### src/rtl/uart_pkg.sv
// Shared definitions for the UART transmit arbiter slice: byte width, arbiter
// states and a constant-friendly clog2.
package uart_pkg;

  localparam int unsigned UART_DATA_W = 8;

  typedef enum logic [1:0] {
    IDLE      = 2'd0,
    WAIT_BUSY = 2'd1,
    WAIT_DONE = 2'd2,
    WAIT_IDLE = 2'd3
  } arb_state_t;

  function automatic int unsigned clog2(input int unsigned v);
    int unsigned r;
    r = 0;
    for (int unsigned i = 0; i < 32; i++) begin
      if ((64'd1 << i) < 64'(v)) r = i + 1;
    end
    return r;
  endfunction

endpackage

### src/rtl/uart_rr_picker.sv
// Combinational round-robin selector: first set request bit strictly after ptr,
// scanning upward with wrap.
module uart_rr_picker
  import uart_pkg::*;
#(
  parameter int unsigned NUM_REQ = 4,
  parameter int unsigned ID_W    = clog2(NUM_REQ)
) (
  input  logic [NUM_REQ-1:0] req,
  input  logic [ID_W-1:0]    ptr,
  output logic               any,
  output logic [ID_W-1:0]    idx
);

  logic [ID_W-1:0] cand;

  always_comb begin
    any  = 1'b0;
    idx  = '0;
    cand = '0;
    for (int unsigned i = 1; i <= NUM_REQ; i++) begin
      cand = ID_W'((32'(ptr) + i) % NUM_REQ);
      if (!any && req[cand]) begin
        any = 1'b1;
        idx = cand;
      end
    end
  end

endmodule

### src/rtl/uart_tx_arbiter.sv
// Round-robin arbiter sharing one UART byte transmitter between NUM_REQ
// requesters; sequences start/busy/done and returns per-requester completion.
module uart_tx_arbiter
  import uart_pkg::*;
#(
  parameter int unsigned NUM_REQ     = 4,
  parameter int unsigned DATA_W      = UART_DATA_W,
  parameter int unsigned ACK_TIMEOUT = 16
) (
  input  logic                         clk,
  input  logic                         rst_n,
  input  logic [NUM_REQ-1:0]           req_valid,
  input  logic [NUM_REQ*DATA_W-1:0]    req_data,
  output logic [NUM_REQ-1:0]           req_ready,
  output logic [NUM_REQ-1:0]           req_done,
  output logic [DATA_W-1:0]            tx_data,
  output logic                         tx_start,
  input  logic                         tx_busy,
  input  logic                         tx_done,
  output logic [$clog2(NUM_REQ)-1:0]   grant_id,
  output logic                         active,
  output logic                         timeout_err
);

  localparam int unsigned ID_W  = clog2(NUM_REQ);
  localparam int unsigned CNT_W = (clog2(ACK_TIMEOUT) > 0) ? clog2(ACK_TIMEOUT) : 1;
  localparam logic [CNT_W-1:0] CNT_LAST = CNT_W'(ACK_TIMEOUT - 1);

  arb_state_t       state;
  logic [ID_W-1:0]  ptr;
  logic [CNT_W-1:0] cnt;
  logic             pick_any;
  logic [ID_W-1:0]  pick_idx;

  uart_rr_picker #(
    .NUM_REQ (NUM_REQ),
    .ID_W    (ID_W)
  ) u_picker (
    .req (req_valid),
    .ptr (ptr),
    .any (pick_any),
    .idx (pick_idx)
  );

  // active tracks the state being entered, so it is updated on every transition.
  always_ff @(posedge clk or negedge rst_n) begin
    if (!rst_n) begin
      state       <= IDLE;
      ptr         <= ID_W'(NUM_REQ - 1);
      cnt         <= '0;
      req_ready   <= '0;
      req_done    <= '0;
      tx_data     <= '0;
      tx_start    <= 1'b0;
      grant_id    <= '0;
      active      <= 1'b0;
      timeout_err <= 1'b0;
    end else begin
      req_ready <= '0;
      req_done  <= '0;
      case (state)
        IDLE: begin
          if (pick_any) begin
            tx_data   <= req_data[32'(pick_idx) * DATA_W +: DATA_W];
            grant_id  <= pick_idx;
            ptr       <= pick_idx;
            req_ready <= NUM_REQ'(1) << pick_idx;
            tx_start  <= 1'b1;
            cnt       <= '0;
            state     <= WAIT_BUSY;
            active    <= 1'b1;
          end
        end
        WAIT_BUSY: begin
          if (tx_busy) begin
            tx_start <= 1'b0;
            state    <= WAIT_DONE;
          end else if (cnt == CNT_LAST) begin
            tx_start    <= 1'b0;
            timeout_err <= 1'b1;
            state       <= IDLE;
            active      <= 1'b0;
          end else begin
            cnt <= cnt + 1'b1;
          end
        end
        // busy falls before the parity bit, so only done marks frame completion
        WAIT_DONE: begin
          if (tx_done) begin
            req_done <= NUM_REQ'(1) << grant_id;
            state    <= WAIT_IDLE;
          end
        end
        WAIT_IDLE: begin
          if (!tx_done) begin
            state  <= IDLE;
            active <= 1'b0;
          end
        end
        default: begin
          state  <= IDLE;
          active <= 1'b0;
        end
      endcase
    end
  end

endmodule

### config.mk
export PLATFORM = ihp-sg13g2
export DESIGN_NAME = uart_tx_arbiter
export DESIGN_NICKNAME = d
export VERILOG_FILES = /design/src/rtl/uart_pkg.sv /design/src/rtl/uart_rr_picker.sv /design/src/rtl/uart_tx_arbiter.sv
export SDC_FILE = /design/constraint.sdc
export NUM_CORES = 1
export LEC_CHECK = 0
export ABC_CLOCK_PERIOD_IN_PS = 1000
export BUFFER_PORTS_ARGS = -buffer_cell sg13g2_buf_2
export CAP_MARGIN = 20
export CORE_MARGIN = 20
export CORE_UTILIZATION = 47
export CTS_BUF_LIST = sg13g2_buf_8
export CTS_CLUSTER_SIZE = 8
export DETAILED_ROUTE_END_ITERATION = 8
export HOLD_SLACK_MARGIN = 0.06
export PLACE_DENSITY = 0.79
export SYNTH_ARGS = -nofsm -noshare
export SYNTH_HDL_FRONTEND = slang
export SYNTH_SLANG_ARGS = --single-unit
### constraint.sdc
create_clock -name clk -period 1 [get_ports clk]
set_clock_uncertainty 0.05 [all_clocks]
set_input_delay 0 -clock clk [delete_from_list [all_inputs] [get_ports clk]]
set_output_delay 0 -clock clk [all_outputs]
set_load 0.01 [all_outputs]
==> impl_results.md, run 1 <==
- Multi-input gate area: 1250 µm²
- Clock root buffer master: buf_8
- Syn nets: roughly 220
- Number of CTS-inserted buffers: 9
- LEAKAGE: 117 nW
- Setup Viol. Count Final: 11
- Metal3 usage in global routing: about a tenth
- Starting Density: between 50% and 60%
- Post-synthesis cell count: approximately 180
- Status: finished with violations
- Largest net degree at the start of global routing: 9
- Endpoints failing hold: 0
- Max Clock Freq: slightly above 0.8 GHz
- Antenna Diode Count: 0
- Vias in the first global route: 1700
- Critical Path AT: roughly 1.2 ns
- Clock Power Share: between 10% and 20%
- Metal4 usage: less than 1%
- Syn Area/Cell: 15.7 µm²
- RSZ-0062 raised after global routing: yes
- Buffer levels on the longest clock path: 2
- Setup WS pre-CTS: -0.185 ns
- Gr busiest metal: Metal2
- FILL cells: between 200 and 250
- Power density cells: 1210 nW/µm²
- Max Slew Vio Count: 0
- Storage cell area: between 1000 and 1500 µm²
- Clock slew at reported path FFs: 0.03 ns
- DRC Markers: 0
- Row Count: 19
- Max-fanout violation count: 0
- TritonCTS clock tree: built
- Clk Latency, worst-skew pair: 0.17 ns
- Max-Cap Viols: 0
- Initial antenna violation count: 0
- Hold WC Path Type: in2reg
- WS Path Type: reg2reg
- Worst Path Required: 0.97 ns
- IR drop worst, VDD: 12.3 mV
- Die area: around 14000 µm²
- Clock sinks: 29
- Die Ht: roughly 120 µm
- Total power draw: 5.22 mW
- Syn-to-layout area delta: 53.8%
- Taps Inserted: 0
- Overflow after GRT: 0
- Grt Metal2 use: a little over a fifth
- First-pass DRT Iterations: 4
- Port Buffers: 60
- Startpoint types: register
- Synth cell types: 24
- Wire length of the first global-routing pass: roughly 12000 µm
- DR vias/cell: just under 6
- Sw Ratio: between 20 and 30%
- Worst slew pin tran: around 0.25 ns
- Internal power: 3.74 mW
- Flop pwr share: about 45%
- HPWL Detailed: around 5000 µm
- H-tree Lvls: 3
- Die width: ~120 µm
- Worst Setup Slack, final: -0.224 ns
- Share of cells above drive strength 1: 29.8%
- P_sw: roughly 1.5 mW
- Placer Congestion: approximately 0.56
- Core ar.: roughly 5500 µm²
- Ports: between 60 and 70
- Worst Path Max Fanout: 6
- Wire length per cell: around 25 µm
- Final wirelength: ~7600 µm
- Failing checks: negative setup slack
- Initial DRC count: between 90 and 100
- Fin crit share: 122%
- GR Util All Layers: under 10%
- Non-Filler Instances: 309
- Synth Cell Area: ~2800 µm²
- Sequential share of the synthesized area: roughly half
- CP Capture Type: register
- Cells after DPL: approximately 260
- ANT nets after route: 0
- Yosys warns: 1
- Minimum clock period: between 1 and 1.5 ns
- Combinational power share: a little over a third
- Final net count: roughly 350
- Register bit count reported by yosys: 29
- Total number of vias: approximately 1800
- Rel. slew slack: roughly nine tenths
[final cells by class]
type | count | share of cell area (%)
repair buffers | 126 | 29.9
flip-flops and latches | 29 | 33.1
clock buffers | 9 | 4.94
inverters | 21 | 2.66
clock inverters | 3 | 0.380
multi-input cells | 121 | 29.0
[cells in the final DEF (no fill, tap or decap)]
cell type,synthesis,routed
a21o_1,1,1
a21oi_1,11,9
a21oi_2,0,2
a221oi_1,8,8
a22oi_1,5,5
and2_1,8,7
and2_2,0,1
and3_1,2,1
and3_2,0,1
buf_1,5,33
buf_2,1,67
buf_4,1,2
buf_8,0,11
dfrbpq_1,29,28
dfrbpq_2,0,1
dlygate4sd3_1,0,22
inv_1,21,24
mux2_1,8,8
nand2_1,14,14
nand2b_1,2,2
nand2b_2,1,1
nand3_1,2,2
nand4_1,2,2
nor2_1,19,17
nor2_2,1,3
nor2b_1,9,9
nor3_1,4,3
nor3_2,0,1
nor4_1,7,5
nor4_2,0,2
o21ai_1,15,15
or2_1,2,2
[metal layers]
metal   up-vias  wire length (µm)  part of all wire (%)
Metal3       81              2950                    39
Metal2      827              4120                    54
Metal1      897                 -                     -
Metal4        0               561                   7.3
Metal5        -                 0                     0
[what timing repair did]
action | 4_1_cts | 5_1_grt
resized for setup | 8 | 10
setup buffers | 10 | 4
cloned | 0 | 0
pin swaps | 16 | 9
hold endpoints to repair | 19 | 1
hold buffers | 21 | 1
setup endpoints to repair | 13 | 18
[power by group through the flow]
| stage | registers (mW) | logic (mW) | clock network [mW] |
|---|---|---|---|
| 2_1_floorplan | 2.38 | 0.865 | 0 |
| 3_3_place_gp | 2.35 | 1.51 | 0 |
| 3_5_place_dp | 2.36 | 1.54 | 0 |
| 4_1_cts | 2.36 | 1.74 | 1.01 |
| 5_1_grt | 2.40 | 2.02 | 1.06 |
| 6_report | 2.37 | 1.84 | 1.01 |
[through the flow]
stage | util (%) | TNS (ns) | hold WS [ns] | cell area, µm²
floorplan | - | -0.173 | 0.0470 | 2800
global placement | 64.1 | -1.00 | 0.126 | 3540
detailed placement | 64.1 | -1.56 | 0.130 | 3540
CTS | 76.5 | -1.76 | 0.0604 | 4220
global route | 77.9 | -2.83 | 0.0660 | 4290
finish | 77.9 | -1.64 | 0.0678 | 4290
[cell families (layout without fill, tap and decap cells)]
group                  Yosys count  after routing  synth area share [%]
buffers and inverters           28            159                  6.24
and+or+nand+nor                 73             73                  22.7
DFF                             29             29                  50.9
AOI/OAI and AO/OA               40             40                  15.0
muxes                            8              8                  5.20
[worst paths after layout]
kind	from	endpoint	slack (ns)	depth (start not counted)
setup / recovery	ptr[0]$_DFFE_PN1P_	tx_data[7]$_DFFE_PN0P_	-0.22	7
hold / removal	req_data[24]	tx_data[0]$_DFFE_PN0P_	0.07	4
setup reg to reg	ptr[0]$_DFFE_PN1P_	tx_data[7]$_DFFE_PN0P_	-0.22	7
hold reg to reg	grant_id[1]$_DFFE_PN0P_	req_done[1]$_DFF_PN0_	0.25	1
max in group asynchronous	rst_n	tx_data[7]$_DFFE_PN0P_	0.21	3
min in group asynchronous	rst_n	cnt[0]$_DFFE_PN0P_	0.38	2
[synthesized netlist by cell type, drive strengths merged]
master	count	area [µm²]
dfrbpq	29	1420
inv	21	114
nor2	20	149
o21ai	15	136
nand2	14	102
a21oi	11	99.8
nor2b	9	81.6
a221oi	8	116
and2	8	72.6
mux2	8	145
buf	7	59.9
nor4	7	76.2
a22oi	5	54.2
nor3	4	36.3
nand2b	3	32.7
and3	2	25.4
nand3	2	18.1
nand4	2	21.8
or2	2	18.1
a21o	1	12.7
[critical path, cell delays in order, from the launching register on]
cell and delay, ns:
dfrbpq_2 0.19, and2_1 0.08, o21ai_1 0.10, nand3_1 0.15, buf_4 0.13, buf_1 0.07, mux2_1 0.14, a221oi_1 0.16
[state kept, by name, indices dropped and copies added (netlist names)]
signal	cells
active	1
cnt	4
grant_id	2
ptr	2
req_done	4
req_ready	4
state	2
timeout_err	1
tx_data	8
tx_start	1
Power figures use the tool's default switching activity.
==> run 2: changes to the inputs <==
==> constraint.sdc (replaced) <==
create_clock -name clk -period 1 [get_ports clk]
set_clock_uncertainty 0.05 [all_clocks]
set_input_delay 0.15 -clock clk [delete_from_list [all_inputs] [get_ports clk]]
set_output_delay 0.15 -clock clk [all_outputs]
set_load 0.01 [all_outputs]
==> run 2 against run 1 <==
Against the previous run: the flow still finishes with violations (negative setup slack); power rose by 2.2%; first-iteration DRC count rose by 1.0%; count of clock-buffer cells in the layout did not move; global-route usage fell by 0.90 points; combinational power rose by 7%; largest cell class unchanged; largest power group unchanged.
==> impl_results.md, run 2 (synthesis results as in run 1) <==
- Cells after DPL: ~280
- Max Slew Vio Count: 0
- Worst Setup SP: ptr[0]$_DFFE_PN1P_
- Rel. slew slack: 91.1%
- Buffer levels on the longest clock path: 2
- Slowest Stage Delay on Critical Path: between 0.15 and 0.2 ns
- Worst Path Max Fanout: 7
- Row Count: 19
- Most frequent cells in the layout: 67 x buf_2, 34 x buf_1, 28 x dfrbpq_1
- First-pass DRT Iterations: 4
- Setup Viol. Count Final: 15
- Port Buffers: 60
- Final net count: between 300 and 400
- Hold WC Path Type: in2reg
- Most common cell after layout, fill and taps aside: buf_2
- Clock slew at reported path FFs: approximately 0.03 ns
- Max-Cap Viols: 0
- Ports: 61
- WS Path Type: reg2reg
- Critical Path AT: roughly 1.1 ns
- Core ar.: 5520 µm²
- Clock sinks: 29
- Initial DRC count: 97
- Die area: 13700 µm²
- Power density cells: between 1000 and 1500 nW/µm²
- Starting Density: around half
- Worst-path cell chain: and2_1 -> o21ai_1 -> nand3_1 -> buf_4 -> buf_8 -> buf_1 -> buf_8 -> buf_8 -> nor3_2
- H-tree Lvls: 3
- Largest register FFs: 8
- HPWL Detailed: 5230 µm
- Worst slew pin tran: between 0.2 and 0.25 ns
- Endpoints failing hold: 0
- Fin crit share: 115%
- Failing checks: negative setup slack
- Worst hold path startpoint: req_data[28]
- Max Clock Freq: between 0.8 and 0.9 GHz
- IR drop worst, VDD: 27.5 mV
- Total number of vias: around 1600
- Overflow after GRT: 0
- Wire length of the first global-routing pass: roughly 10000 µm
- Syn-to-layout area delta: 46.4%
- Largest reg by FF count: tx_data
- Antenna Diode Count: 0
- DRC Markers: 0
- Share of cells above drive strength 1: 33.7%
- FILL cells: about 260
- Clk Latency, worst-skew pair: around 0.17 ns
- RSZ-0062 raised after global routing: yes
- Crit path top cell by count: buf_8
- Non-Filler Instances: between 200 and 300
- Wire length per cell: 23.1 µm
- Taps Inserted: 0
- Die Ht: ~120 µm
- Critical-path top delay cell: dfrbpq_2
- Placer Congestion: about 0.56
- Max-fanout violation count: 0
- Total power draw: between 5 and 6 mW
- Initial antenna violation count: 0
- Die width: 117 µm
- ANT nets after route: 0
- Status: finished with violations
- LEAKAGE: around 120 nW
- Worst flop-to-flop path startpoint: ptr[0]$_DFFE_PN1P_
- Vias in the first global route: between 1500 and 2000
- Worst Path Required: around 1 ns
- Final wirelength: roughly 6800 µm
- Number of CTS-inserted buffers: 9
- Worst Setup Slack, final: -0.147 ns
- Clock root buffer master: buf_8
- Setup WS pre-CTS: -0.237 ns
- TritonCTS clock tree: built
- Startpoint types: register
- CP Capture Type: register
- GR Util All Layers: under 10%
- Minimum clock period: around 1.1 ns
- Largest net degree at the start of global routing: 9
- DR vias/cell: approximately 5.4
[run 2: changes by cell type in the layout (fill, tap and decap cells not counted)]
cell / previous run / this run
buf_8: 11 / 17
buf_1: 33 / 34
nand2_2: 0 / 1
dlygate4sd3_1: 22 / 0
nand2_1: 14 / 13
[run 2: layout make-up]
type	instances	area [µm²]	area share [%]
multi-input cells	121	1250	30.6
inverters	21	114	2.80
flip-flops and latches	29	1420	34.8
clock buffers	9	212	5.19
repair buffers	111	1070	26.2
clock inverters	3	16.3	0.399
[run 2: path summary, 6_finish.rpt]
| kind | slack, ns | depth (start not counted) | endpoint |
|---|---|---|---|
| setup / recovery | -0.15 | 9 | req_ready[0]$_DFF_PN0_ |
| setup reg to reg | -0.15 | 9 | req_ready[0]$_DFF_PN0_ |
| hold reg to reg | 0.25 | 2 | active$_DFFE_PN0P_ |
| hold / removal | 0.11 | 3 | tx_data[4]$_DFFE_PN0P_ |
| min in group asynchronous | 0.15 | 1 | req_ready[1]$_DFF_PN0_ |
| max in group asynchronous | 0.46 | 2 | tx_data[5]$_DFFE_PN0P_ |
[run 2: report_power, final]
group	switching, mW	internal [mW]	total, mW
registers	0.193	2.18	2.37
clock network	0.330	0.667	0.997
logic	0.945	1.02	1.97
[run 2: worst max-delay path, delay by kind of cell, from the launching register on]
kind,cells,cell delay (ns)
flip-flops,1,0.19
AO/OA/AOI/OAI,1,0.12
AND/OR/NAND/NOR,3,0.25
buffers and inverters,5,0.41
[run 2: what timing repair did]
item,in CTS,in global routing
hold buffers,0,0
resized for setup,17,10
pin swaps,13,14
setup buffers,5,5
setup endpoints to repair,16,20
[run 2: metrics by stage]
stage / hold slack (ns) / setup TNS [ns] / instance area (µm²) / utilization [%]
2_1_floorplan: 0.197 / -0.173 / 2800 / -
3_3_place_gp: 0.239 / -1.98 / 3640 / 66.0
3_5_place_dp: 0.245 / -2.56 / 3640 / 66.0
4_1_cts: 0.101 / -1.54 / 4010 / 72.7
5_1_grt: 0.102 / -2.44 / 4090 / 74.1
6_report: 0.108 / -1.44 / 4090 / 74.1
[run 2: per-layer routing]
layer	wire, µm	vias up	global-route usage [%]
Metal5	0	-	0
Metal2	3880	683	18.1
Metal4	199	0	0.172
Metal1	-	866	-
Metal3	2710	43	10.4
